===== config.mk =====
export PLATFORM = ihp-sg13g2
export DESIGN_NAME = ifetch_queue_flat
export DESIGN_NICKNAME = d
export VERILOG_FILES = /design/src/rtl/ifetch_queue_pkg.sv /design/src/rtl/ifetch_queue_if.sv /design/src/rtl/ifetch_queue_sync_fifo.sv /design/src/rtl/ifetch_queue.sv /design/src/flat_wrapper.sv
export SDC_FILE = /design/constraint.sdc
export NUM_CORES = 1
export LEC_CHECK = 0
export ABC_AREA = 1
export BUFFER_PORTS_ARGS = -buffer_cell sg13g2_buf_2
export CORE_UTILIZATION = 50
export DETAILED_ROUTE_END_ITERATION = 8
export PLACE_DENSITY = 0.72
export SLEW_MARGIN = 25
export SYNTH_ARGS = -nofsm -noshare
export SYNTH_HDL_FRONTEND = slang
export SYNTH_SLANG_ARGS = --single-unit

===== constraint.sdc =====
create_clock -name clk -period 3.15 [get_ports clk]
set_clock_uncertainty 0.1 [all_clocks]
set_input_delay 0.63 -clock clk [delete_from_list [all_inputs] [get_ports clk]]
set_output_delay 0.63 -clock clk [all_outputs]
set_load 0.02 [all_outputs]

===== src/rtl/ifetch_queue_pkg.sv =====
// Shared widths, types and defaults for the instruction fetch queue.
// A fetch entry pairs an instruction word with the address it was read from.
package ifetch_queue_pkg;
  localparam int A_BITS     = 8;
  localparam int INSTR_BITS = 16;

  typedef logic [A_BITS-1:0]     addr_t;
  typedef logic [INSTR_BITS-1:0] instr_t;

  typedef struct packed {
    addr_t  pc;
    instr_t instr;
  } fetch_entry_t;

  localparam addr_t RESET_PC_DEFAULT = '0;
endpackage


===== src/rtl/ifetch_queue_if.sv =====
// Fetch-stage bus: program memory port, decode handshake and branch redirect.
// The fetch stage is the master: it drives the PC and the decode-side head entry.
interface ifetch_queue_if;
  import ifetch_queue_pkg::*;

  addr_t  pc;
  instr_t instr;
  logic   if_valid;
  instr_t if_instr;
  addr_t  if_pc;
  logic   id_ready;
  logic   br_taken;
  addr_t  br_target;

  modport master (
    output pc, if_valid, if_instr, if_pc,
    input  instr, id_ready, br_taken, br_target
  );

  modport slave (
    input  pc, if_valid, if_instr, if_pc,
    output instr, id_ready, br_taken, br_target
  );
endinterface


===== src/rtl/ifetch_queue_sync_fifo.sv =====
// Small synchronous FIFO with flush; the head entry is read combinationally
// so a word written at one edge is visible right after it. Reads 0 when empty.
module ifetch_queue_sync_fifo
  import ifetch_queue_pkg::*;
#(
  parameter type T     = fetch_entry_t,
  parameter int  DEPTH = 4,
  localparam int PW    = $clog2(DEPTH),
  localparam int CW    = PW + 1
) (
  input  logic          clk,
  input  logic          rst,
  input  logic          flush,
  input  logic          push,
  input  logic          pop,
  input  T              wdata,
  output T              rdata,
  output logic [CW-1:0] count
);
  T                mem_reg [DEPTH];
  logic [PW-1:0]   wr_ptr_reg;
  logic [PW-1:0]   rd_ptr_reg;
  logic [CW-1:0]   count_reg;

  // Storage carries no reset: slots beyond count are never observed.
  always_ff @(posedge clk) begin
    if (push) begin
      mem_reg[wr_ptr_reg] <= wdata;
    end
  end

  always_ff @(posedge clk) begin
    if (!rst || flush) begin
      wr_ptr_reg <= '0;
      rd_ptr_reg <= '0;
      count_reg  <= '0;
    end else begin
      if (push) wr_ptr_reg <= wr_ptr_reg + 1'b1;
      if (pop)  rd_ptr_reg <= rd_ptr_reg + 1'b1;
      case ({push, pop})
        2'b10:   count_reg <= count_reg + 1'b1;
        2'b01:   count_reg <= count_reg - 1'b1;
        default: count_reg <= count_reg;
      endcase
    end
  end

  assign rdata = (count_reg != '0) ? mem_reg[rd_ptr_reg] : T'('0);
  assign count = count_reg;
endmodule


===== src/rtl/ifetch_queue.sv =====
// Instruction fetch stage: owns the PC, prefetches {pc, instr} pairs into a
// queue and hands the head to decode over valid/ready; redirects flush it.
module ifetch_queue
  import ifetch_queue_pkg::*;
#(
  parameter int    DEPTH    = 4,
  parameter addr_t RESET_PC = RESET_PC_DEFAULT
) (
  input  logic          clk,
  input  logic          rst,
  ifetch_queue_if.master fq
);
  localparam int             CW   = $clog2(DEPTH) + 1;
  localparam logic [CW-1:0]  FULL = CW'(DEPTH);

  addr_t         pc_reg;
  addr_t         pc_next;
  logic [CW-1:0] count;
  fetch_entry_t  head;
  fetch_entry_t  wentry;
  logic          valid;
  logic          pop;
  logic          push;

  assign valid  = (count != '0);
  assign pop    = valid & fq.id_ready;
  // A full queue still accepts a fetch when the head leaves in the same cycle.
  assign push   = ~fq.br_taken & ((count < FULL) | pop);
  assign wentry = '{pc: pc_reg, instr: fq.instr};

  always_comb begin
    pc_next = pc_reg;
    if (fq.br_taken) begin
      pc_next = fq.br_target;
    end else if (push) begin
      pc_next = pc_reg + 1'b1;
    end
  end

  always_ff @(posedge clk) begin
    if (!rst) begin
      pc_reg <= RESET_PC;
    end else begin
      pc_reg <= pc_next;
    end
  end

  ifetch_queue_sync_fifo #(
    .T     (fetch_entry_t),
    .DEPTH (DEPTH)
  ) u_fifo (
    .clk   (clk),
    .rst   (rst),
    .flush (fq.br_taken),
    .push  (push),
    .pop   (pop & ~fq.br_taken),
    .wdata (wentry),
    .rdata (head),
    .count (count)
  );

  assign fq.pc       = pc_reg;
  assign fq.if_valid = valid;
  assign fq.if_instr = head.instr;
  assign fq.if_pc    = head.pc;
endmodule

===== src/flat_wrapper.sv =====
// flat-port wrapper written by rule: the top's interface ports become plain ports
module ifetch_queue_flat import ifetch_queue_pkg::*;
#(
  parameter int    DEPTH    = 4,
  parameter addr_t RESET_PC = RESET_PC_DEFAULT
)
  (clk, rst, fq_pc, fq_if_valid, fq_if_instr, fq_if_pc, fq_instr, fq_id_ready, fq_br_taken, fq_br_target);
  ifetch_queue_if fq_i ();
  input  logic clk;
  input  logic rst;
  output wire logic [$bits(fq_i.pc)-1:0] fq_pc;
  output wire logic [$bits(fq_i.if_valid)-1:0] fq_if_valid;
  output wire logic [$bits(fq_i.if_instr)-1:0] fq_if_instr;
  output wire logic [$bits(fq_i.if_pc)-1:0] fq_if_pc;
  input wire logic [$bits(fq_i.instr)-1:0] fq_instr;
  input wire logic [$bits(fq_i.id_ready)-1:0] fq_id_ready;
  input wire logic [$bits(fq_i.br_taken)-1:0] fq_br_taken;
  input wire logic [$bits(fq_i.br_target)-1:0] fq_br_target;
  assign fq_pc = fq_i.pc;
  assign fq_if_valid = fq_i.if_valid;
  assign fq_if_instr = fq_i.if_instr;
  assign fq_if_pc = fq_i.if_pc;
  assign fq_i.instr = fq_instr;
  assign fq_i.id_ready = fq_id_ready;
  assign fq_i.br_taken = fq_br_taken;
  assign fq_i.br_target = fq_br_target;
  ifetch_queue #(.DEPTH(DEPTH), .RESET_PC(RESET_PC)) u_core (.clk(clk), .rst(rst), .fq(fq_i));
endmodule

**Word-level counts from Yosys, hierarchy flattened**

Memories as Yosys holds them, arrays and structs flattened. A register that Yosys moved wholly into a read port is not among the register bits.
Cells that the tools add are included.

- Bits in registers: 15
- Latch bits: 0
- Memory bits (writable): 96
- Memory bits (read-only): 0
- Output and inout bits: 33
- Memories kept: 1

- Add/subtract/negate cells: 5
- Multiply operators: 0
- Divide/modulo/power cells: 0
- Magnitude comparators: 1
- Equal/unequal tests: 2
- Shift operators: 0
- Muxes and demuxes: 8
- Bitwise logic cells: 5
- Reduce and logical (&&, ||, !) cells: 5

Memory list:

| name | depth | bits a word | rd ports | clocked after Yosys merged registers in | wr ports | RTL line | text |
|---|---|---|---|---|---|---|---|
| u_core.u_fifo.mem_reg | 4 | 24 | 1 | 1 | 1 | ifetch_queue_sync_fifo.sv:20 | `T mem_reg [DEPTH];` |

Operators with widths:

| cell | count |
|---|---|
| 24-bit 2-to-1 mux | 1 |
| 8-bit 2-to-1 mux | 2 |
| 8-bit by 1-bit adder with 8-bit output, second input constant | 1 |
| 3-bit case mux with 2 select lines | 1 |
| 2-bit by 1-bit adder with 2-bit output, second input constant | 2 |
| 2-bit 2-to-1 mux | 2 |
| 2-bit nonzero test | 2 |
| 3-bit by 1-bit adder with 3-bit output, second input constant | 1 |
| 1-bit AND | 3 |
| 3-bit < comparator, second input constant | 1 |
| 3-bit nonzero test | 1 |
| 3-bit by 1-bit subtractor with 3-bit output, second input constant | 1 |
| 2-bit by 1-bit == test with 1-bit output, second input constant | 1 |
| 2-bit == test, second input constant | 1 |
| 1-bit 2-to-1 mux | 2 |
| 1-bit logical NOT | 1 |
| 1-bit logical OR | 1 |
| 1-bit NOT | 1 |
| 1-bit OR | 1 |

**Longest topological paths before layout**

Gate-level depths: netlist (run 1).

- Depth in word-level cells: 6
- Gate-level depth with buffers: 10
- Mapped depth without buffers: 8

**Hierarchy**

A second synthesis (run 1) with hierarchy kept.

- Cell total of the unflattened synthesis: 636
- Area, all modules: 10240.2 sq um

By module, submodules not included:

| module | times used | cells an instance | area an instance (sq um) | seq. area each (sq um) |
|---|---|---|---|---|
| ifetch_queue_sync_fifo | 1 | 577 | 9356.9 | 5143.8 |
| ifetch_queue | 1 | 59 | 883.3 | 391.9 |

**Worst setup path before layout (run 1)**

No wires, ideal clock.

- Kind: register to output
- Start point: register with a tool-made name
- End point: output fq_if_instr[10]
- Data arrival time: 0.790 ns
- Data required time: 2.420 ns
- Path slack: 1.630 ns
- Stages on the path, launching flop included: 6
- Cell sequence: dfrbpq_1 > inv_1 > buf_1 > buf_1 > nand3_1 > a21oi_1

RTL lines:

| item | RTL line | text |
|---|---|---|
| end: declaration | flat_wrapper.sv:13 | `output wire logic [$bits(fq_i.if_instr)-1:0] fq_if_instr;` |

==> results of run 1 <==
==> layout make-up <==
cell class                      instances  area (µm²)
Fill cell                             919        6330
Inverter                               62         341
Multi-Input combinational cell        404        3500
Tie cell                              113         820
Sequential cell                       113        5540
Clock buffer                           49        1500
Timing Repair Buffer                  118         965
Clock inverter                         15        81.6
==> worst max-delay path by stage <==
stage / cells after the start / slack [ns] / to / start
after global routing: 8 / 0.59 / fq_if_instr[14] / flip-flop
final: 8 / 0.76 / fq_if_instr[15] / flip-flop
after detailed placement: 6 / 1.11 / fq_if_instr[9] / u_core.u_fifo.count[0]$_SDFFE_PP0P_
after CTS: 6 / 0.72 / fq_if_instr[9] / u_core.u_fifo.count[0]$_SDFFE_PP0P_
after floorplan: 5 / 1.63 / fq_if_instr[10] / flip-flop
after global placement: 8 / 1.13 / fq_if_instr[15] / flip-flop
==> critical path, stage by stage (launching register included) <==
cell	delay [ns]
dfrbpq_1	0.21
inv_1	0.18
buf_1	0.20
buf_1	0.19
buf_1	0.19
a21oi_1	0.09
o21ai_1	0.05
a21oi_1	0.07
buf_2	0.11
==> layout by cell type (no fill, tap or decap), types with 3 or more instances in the layout <==
master and n:
nor2_2 3, a22oi_1 6, o21ai_1 101, buf_8 33, nand3_1 35, buf_2 60, nor2_1 30, dfrbpq_1 113
nor3_1 7, buf_16 16, buf_1 58, nand2b_1 49, a21oi_1 83, tiehi 113, nand2_1 82, inv_1 75
==> logic make-up after synthesis <==
kind of cell,Yosys count,share of synthesized area
AND/OR/NAND/NOR,213,0.177
AO/OA/AOI/OAI,190,0.175
flip-flops,113,0.560
buffers and inverters,105,0.0853
XOR/XNOR,1,0.00147
other,1,0.000734
==> stage by stage <==
| step | instance area (µm²) | setup WS (ns) |
|---|---|---|
| CTS | 12700 | 0.719 |
| global route | 12700 | 0.586 |
| detailed placement | 11200 | 1.11 |
| floorplan | 10700 | 1.63 |
| global placement | 11200 | 1.13 |
| finish | 12700 | 0.764 |
==> per-layer routing <==
layer   vias up  routed length (µm)
Metal2     2045                9750
Metal3       82                7610
Metal1     2513                   -
Metal5        -                   0
Metal4        0                 380
==> report_power, final <==
group          switching, mW  internal (mW)  total [mW]
Clock                  0.581           1.52        2.10
Sequential            0.0638           2.20        2.26
Combinational          0.151          0.115       0.267
==> flow_metrics.env, run 1 <==
export IMPL_taps=0
export IMPL_vias=4640
export IMPL_fanout_violations=1
export IMPL_synth_cells=623
export IMPL_synthMostInstantiatedCell="dfrbpq_1"
export IMPL_synth_area_leaders="dfrbpq_1, o21ai_1, a21oi_1"
export IMPL_tns_ns=0
export IMPL_drt_initial_drc_count=188
export IMPL_area_growth_pct=28.9
export IMPL_largest_reg_flops=96
export IMPL_grt_use_metal2=0.206
export IMPL_die_h_um=176
export IMPL_synth_cell_types=23
export IMPL_fin_util=0.668
export IMPL_status="complete, but fails checks"
export IMPL_grtUsageTotal=0.0807
export IMPL_synth_warning_count=1
export IMPL_crit_type="reg -> out"
export IMPL_drt_total_wl_mm=17.7
export IMPL_clk_pin_slew_ns=0.02
export IMPL_leakage_nw=485
export IMPL_die_w_um=176
export IMPL_reg2reg_from="u_core.u_fifo.count[2]$_SDFFE_PP0P_"
export IMPL_ctsHoldBuffers=0
export IMPL_crit_path_max_fanout=8
export IMPL_layout_nets=889
export IMPL_portBuffers=60
export IMPL_dieArea_mm2=0.0308
export IMPL_worstHoldStart="u_core.u_fifo.mem_reg[1][19]$_DFFE_PP_"
export IMPL_avgSynthCellArea_um2=15.9
export IMPL_cp_required_ns=2.42
export IMPL_setup_violations_final=0
export IMPL_dr_pass1_iters=4
export IMPL_synth_seq_cells=113
export IMPL_start_kind="flip-flop"
export IMPL_drc=0
export IMPL_cts_buffer_depth=3
export IMPL_num_io_pins=61
export IMPL_globalRoutemetal3Util=0.125
export IMPL_worstSetupEndpointType="output port"
export IMPL_hold_end="u_core.u_fifo.mem_reg[1][19]$_DFFE_PP_"
export IMPL_synth_main_ff_cell="dfrbpq_1"
export IMPL_syn_cell_area_mm2=0.00989
export IMPL_critical_path_arrival_ns=1.66
export IMPL_finalHoldViolCount=0
export IMPL_diodes=0
export IMPL_place_congestion=0.512
export IMPL_final_cells=874
export IMPL_ant_nets=0
export IMPL_hold_depth=2
export IMPL_coreArea_mm2=0.0191
export IMPL_cts_resized_gates=0
export IMPL_grt_setup_unrepaired="false"
export IMPL_clock_latency_ns=0.36
export IMPL_start_util=0.518
export IMPL_regToRegEndpoint="u_core.u_fifo.mem_reg[1][11]$_DFFE_PP_"
export IMPL_grt_util_metal4=0.000880
export IMPL_synth_top_area_frac=0.560
export IMPL_routedWlPerCell_um=20.3
export IMPL_synth_largest_area_cell="dfrbpq_1"
export IMPL_hold_worst_slack_ns=0.186
export IMPL_cts_buffers=49
export IMPL_grt_max_degree=17
export IMPL_cts_root_buf="buf_8"
export IMPL_ff2ff_setup_slack_ns=1.61
export IMPL_r2r_cells=12
export IMPL_power_mw=4.62
export IMPL_slew_headroom=0.881
export IMPL_worstHoldPathType="reg -> reg"
export IMPL_ir_drop_mv=9.56
export IMPL_post_place_cells=810
export IMPL_power_density_mw_per_mm2=363
export IMPL_grt_pass1_vias=4795
export IMPL_cts_sinks=113
export IMPL_violations="fanout limit"
export IMPL_fin_crit_sh=0.758
export IMPL_cap_violations=0
export IMPL_antenna_found_initial=0
export IMPL_vias_per_cell=5.31
export IMPL_cts_tree="built"
export IMPL_hpwl_mm=13.1
export IMPL_cts_setup_buffers=0
export IMPL_period_minus_slack_ns=2.39
export IMPL_grt_pass1_wl_mm=29.2
export IMPL_synthTopCellsByCount="dfrbpq_1, o21ai_1, a21oi_1"
export IMPL_final_layout_size_suffix_gt1_frac=0.134
export IMPL_seq_area_frac_synth=0.560
export IMPL_max_freq_mhz=419
export IMPL_tightest_slew_ns=0.298
export IMPL_maxSlewViolCount=0
export IMPL_busiest_layer="Metal2"
export IMPL_rows=36
export IMPL_grt_ovfl_total=0
export IMPL_htree_levels=5
No activity file was read; power rests on OpenSTA's default activity.
==> run 2, diff against run 1 <==
==> constraint.sdc (replaced) <==
create_clock -name clk -period 2.5 [get_ports clk]
set_clock_uncertainty 0.1 [all_clocks]
set_input_delay 0.5 -clock clk [delete_from_list [all_inputs] [get_ports clk]]
set_output_delay 0.5 -clock clk [all_outputs]
set_load 0.02 [all_outputs]
==> flow_metrics.env, run 2 (synthesis gave the netlist of run 1 again) <==
export IMPL_status="complete, but fails checks"
export IMPL_violations="fanout limit"
export IMPL_seqCellArea_mm2=0.00554
export IMPL_critical_path_arrival_ns=1.60
export IMPL_start_util=0.518
export IMPL_regToRegEndpoint="u_core.u_fifo.count[2]$_SDFFE_PP0P_"
export IMPL_num_io_pins=61
export IMPL_leakage_nw=485
export IMPL_clk_pin_slew_ns=0.02
export IMPL_final_area_mm2=0.0128
export IMPL_final_layout_size_suffix_gt1_frac=0.136
export IMPL_r2r_cells=6
export IMPL_cts_buffer_depth=3
export IMPL_finalHoldViolCount=0
export IMPL_final_cells=875
export IMPL_grt_pass1_wl_mm=29.8
export IMPL_ctsHoldBuffers=0
export IMPL_setup_violations_final=0
export IMPL_dieArea_mm2=0.0308
export IMPL_grt_setup_unrepaired="false"
export IMPL_grt_pass1_vias=4866
export IMPL_portBuffers=60
export IMPL_hpwl_mm=13.5
export IMPL_multi_input_area_mm2=0.00350
export IMPL_maxSlewViolCount=0
export IMPL_taps=0
export IMPL_tightest_slew_ns=0.677
export IMPL_rows=36
export IMPL_hold_depth=2
export IMPL_slew_headroom=0.730
export IMPL_hold_end="u_core.u_fifo.mem_reg[0][8]$_DFFE_PP_"
export IMPL_reg2reg_from="u_core.u_fifo.count[0]$_SDFFE_PP0P_"
export IMPL_period_minus_slack_ns=2.20
export IMPL_fanout_violations=1
export IMPL_place_congestion=0.522
export IMPL_drc=0
export IMPL_max_freq_mhz=455
export IMPL_cts_root_buf="buf_8"
export IMPL_grt_max_degree=17
export IMPL_worstHoldPathType="reg -> reg"
export IMPL_place_area_mm2=0.0112
export IMPL_worstSetupEndpointType="output port"
export IMPL_vias=4722
export IMPL_routedWlPerCell_um=20.9
export IMPL_grt_ovfl_total=0
export IMPL_area_growth_pct=29.1
export IMPL_clock_latency_ns=0.36
export IMPL_tns_ns=0
export IMPL_layout_nets=890
export IMPL_post_place_cells=811
export IMPL_ant_nets=0
export IMPL_worstHoldStart="u_core.u_fifo.mem_reg[0][8]$_DFFE_PP_"
export IMPL_diodes=0
export IMPL_cts_resized_gates=0
export IMPL_vias_per_cell=5.40
export IMPL_cts_sinks=113
export IMPL_drt_total_wl_mm=18.3
export IMPL_cap_violations=0
export IMPL_grtUsageTotal=0.0823
export IMPL_antenna_found_initial=0
export IMPL_start_kind="flip-flop"
export IMPL_power_density_mw_per_mm2=458
export IMPL_dr_pass1_iters=4
export IMPL_fillerInstances=919
export IMPL_coreArea_mm2=0.0191
export IMPL_drt_initial_drc_count=224
export IMPL_fin_crit_sh=0.879
export IMPL_cts_setup_buffers=0
export IMPL_ff2ff_setup_slack_ns=0.92
export IMPL_crit_path_max_fanout=8
export IMPL_htree_levels=5
export IMPL_die_w_um=176
export IMPL_die_h_um=176
export IMPL_cts_buffers=49
export IMPL_cts_tree="built"
export IMPL_mostFrequentLayoutCells="dfrbpq_1, tiehi, o21ai_1"
export IMPL_cp_required_ns=1.90
export IMPL_crit_type="reg -> out"
export IMPL_hold_worst_slack_ns=0.184
export IMPL_largest_reg_flops=96
export IMPL_ir_drop_mv=9.79
[run 2: critical path, cell delays in order (launching register included)]
cell	delay [ns]
dfrbpq_1	0.19
nor3_1	0.54
buf_1	0.28
a21oi_1	0.10
buf_2	0.13
[run 2: stage by stage]
step	setup slack, ns	utilization	power, mW
after detailed placement	0.637	0.586	3.20
after floorplan	1.11	-	3.10
final	0.303	0.669	5.84
after CTS	0.241	0.669	5.86
after global routing	0.137	0.669	6.04
after global placement	0.694	0.586	3.18
[run 2: layer usage]
layer   global-route usage  up-vias  routed length (µm)
Metal1                   -     2522                   -
Metal2               0.210     2120               10000
Metal3               0.128       80                7900
Metal4                   0        0                 376
Metal5                   0        -                   0
[run 2: layout make-up]
cell class              instances  area share
inverters                      62      0.0267
clock inverters                15     0.00640
repair buffers                119      0.0765
tie cells                     113      0.0643
flip-flops and latches        113       0.434
clock buffers                  49       0.118
multi-input cells             404       0.274
[run 2: power breakdown]
| group | switching [mW] | internal, mW |
|---|---|---|
| Combinational | 0.195 | 0.146 |
| Sequential | 0.0800 | 2.77 |
| Clock | 0.746 | 1.91 |
| Total | 1.02 | 4.82 |
[run 2: worst max-delay path by stage]
stage,from,endpoint,cells after the start
3_5_place_dp,u_core.u_fifo.count[0]$_SDFFE_PP0P_,fq_if_pc[3],4
3_3_place_gp,u_core.u_fifo.count[0]$_SDFFE_PP0P_,fq_if_pc[3],4
5_1_grt,u_core.u_fifo.count[0]$_SDFFE_PP0P_,fq_if_pc[3],4
2_1_floorplan,flip-flop,fq_if_instr[10],5
4_1_cts,u_core.u_fifo.count[0]$_SDFFE_PP0P_,fq_if_pc[3],4
6_report,u_core.u_fifo.count[0]$_SDFFE_PP0P_,fq_if_pc[3],4
==> run 3, diff against run 2 <==
--- a/config.mk
+++ b/config.mk
@@ -10,6 +10,8 @@
 export CORE_UTILIZATION = 50
 export DETAILED_ROUTE_END_ITERATION = 8
 export PLACE_DENSITY = 0.72
+export RECOVER_POWER = 25
+export REMOVE_ABC_BUFFERS = 1
 export SLEW_MARGIN = 25
 export SYNTH_ARGS = -nofsm -noshare
 export SYNTH_HDL_FRONTEND = slang
==> flow_metrics.env, run 3 (synthesis gave the netlist of run 1 again) <==
export IMPL_globalRoutemetal3Util=0.133
export IMPL_critical_path_arrival_ns=1.69
export IMPL_grt_max_degree=17
export IMPL_vias_per_cell=5.55
export IMPL_layout_nets=889
export IMPL_drt_initial_drc_count=206
export IMPL_taps=0
export IMPL_final_layout_size_suffix_gt1_frac=0.121
export IMPL_clock_latency_ns=0.36
export IMPL_grt_util_metal4=0
export IMPL_clk_pin_slew_ns=0.02
export IMPL_area_growth_pct=28.6
export IMPL_reg2reg_from="u_core.u_fifo.count[2]$_SDFFE_PP0P_"
export IMPL_seqCellArea_mm2=0.00554
export IMPL_place_area_mm2=0.0112
export IMPL_drc=0
export IMPL_slew_headroom=0.840
export IMPL_crit_path_max_fanout=8
export IMPL_drt_total_wl_mm=19.5
export IMPL_cts_sinks=113
export IMPL_cts_root_buf="buf_8"
export IMPL_status="complete, but fails checks"
export IMPL_start_kind="flip-flop"
export IMPL_coreArea_mm2=0.0191
export IMPL_rows=36
export IMPL_grt_setup_unrepaired="false"
export IMPL_hpwl_mm=13.6
export IMPL_vias=4848
export IMPL_hold_depth=2
export IMPL_busiest_layer="Metal2"
export IMPL_portBuffers=60
export IMPL_cts_setup_buffers=0
export IMPL_setup_violations_final=0
export IMPL_grt_pass1_wl_mm=31.2
export IMPL_die_h_um=176
export IMPL_htree_levels=5
export IMPL_multi_input_area_mm2=0.00347
export IMPL_ir_drop_mv=7.98
export IMPL_die_w_um=176
export IMPL_ctsHoldBuffers=0
export IMPL_fin_crit_sh=0.917
export IMPL_regToRegEndpoint="u_core.u_fifo.mem_reg[1][0]$_DFFE_PP_"
export IMPL_grt_pass1_vias=4876
export IMPL_max_freq_mhz=436
export IMPL_worstHoldPathType="reg -> reg"
export IMPL_antenna_found_initial=0
export IMPL_tightest_slew_ns=0.400
export IMPL_fillerInstances=946
export IMPL_violations="fanout limit"
export IMPL_cts_buffer_depth=3
export IMPL_ff2ff_setup_slack_ns=0.69
export IMPL_cts_resized_gates=0
export IMPL_leakage_nw=479
export IMPL_cts_tree="built"
export IMPL_mostFrequentLayoutCells="dfrbpq_1, tiehi, o21ai_1"
export IMPL_tns_ns=0
export IMPL_finalHoldViolCount=0
export IMPL_num_io_pins=61
export IMPL_diodes=0
export IMPL_grt_use_metal2=0.225
export IMPL_routedWlPerCell_um=22.3
export IMPL_maxSlewViolCount=0
export IMPL_worstSetupEndpointType="output port"
export IMPL_grtUsageTotal=0.0870
export IMPL_cap_violations=0
export IMPL_r2r_cells=10
export IMPL_cp_required_ns=1.90
export IMPL_cts_buffers=49
export IMPL_start_util=0.518
export IMPL_fanout_violations=1
export IMPL_crit_type="reg -> out"
export IMPL_period_minus_slack_ns=2.29
export IMPL_dieArea_mm2=0.0308
export IMPL_place_congestion=0.535
export IMPL_dr_pass1_iters=4
export IMPL_largest_reg_flops=96
export IMPL_ant_nets=0
export IMPL_grt_ovfl_total=0
export IMPL_endpoint="fq_if_instr[13]"
export IMPL_final_area_mm2=0.0127
export IMPL_power_density_mw_per_mm2=460
[run 3: cell types whose count changed in the layout (fill, tap and decap cells not counted), moves of 2 or more]
cell and change:
buf_2 -6, buf_1 +4, nor2_1 +3, nor2_2 -3, inv_1 +2, inv_2 -2, nand2_1 +2, nand2_2 -2
[run 3: cell type report]
| cell class | count | share of cell area |
|---|---|---|
| inverters | 62 | 0.0265 |
| repair buffers | 118 | 0.0759 |
| clock inverters | 15 | 0.00642 |
| flip-flops and latches | 113 | 0.435 |
| multi-input cells | 404 | 0.273 |
| clock buffers | 49 | 0.118 |
| tie cells | 113 | 0.0645 |
[run 3: power breakdown]
group,internal (mW),switching [mW]
combinational,0.144,0.201
sequential,2.77,0.0843
clock,1.91,0.740
total,4.82,1.03
[run 3: per-layer routing]
layer / wire length, µm / share of wire
Metal2: 10600 / 0.54
Metal3: 8370 / 0.43
Metal4: 534 / 0.027
Metal5: 7 / 0.00036
[run 3: worst min path at each step]
stage                                           startpoint                                endpoint  slack (ns)
floorplan            u_core.u_fifo.mem_reg[0][0]$_DFFE_PP_   u_core.u_fifo.mem_reg[0][0]$_DFFE_PP_        0.17
finish              u_core.u_fifo.mem_reg[1][15]$_DFFE_PP_  u_core.u_fifo.mem_reg[1][15]$_DFFE_PP_        0.19
CTS                  u_core.u_fifo.mem_reg[0][2]$_DFFE_PP_   u_core.u_fifo.mem_reg[0][2]$_DFFE_PP_        0.19
detailed placement   u_core.u_fifo.mem_reg[0][2]$_DFFE_PP_   u_core.u_fifo.mem_reg[0][2]$_DFFE_PP_        0.18
global route                                           rst            u_core.fq.pc[4]$_SDFFE_PN0P_        0.19
global placement     u_core.u_fifo.mem_reg[0][9]$_DFFE_PP_   u_core.u_fifo.mem_reg[0][9]$_DFFE_PP_        0.18
[run 3: critical path: stages, from the launching register on]
cell	delay (ns)
dfrbpq_1	0.25
inv_1	0.16
buf_2	0.17
buf_1	0.14
buf_1	0.20
a21oi_1	0.14
o21ai_1	0.08
a21oi_1	0.09
buf_2	0.11
[run 3: per-stage QoR]
stage               worst slack [ns]   util  cells  power [mW]  hold slack (ns)
finish                         0.207  0.667    874        5.85            0.187
global route                   0.102  0.667    874        6.04            0.194
CTS                            0.216  0.669    874        5.86            0.187
detailed placement             0.585  0.586    810        3.20            0.179
global placement               0.640  0.586    810        3.18            0.175
floorplan                      0.366      -    692        3.07            0.166
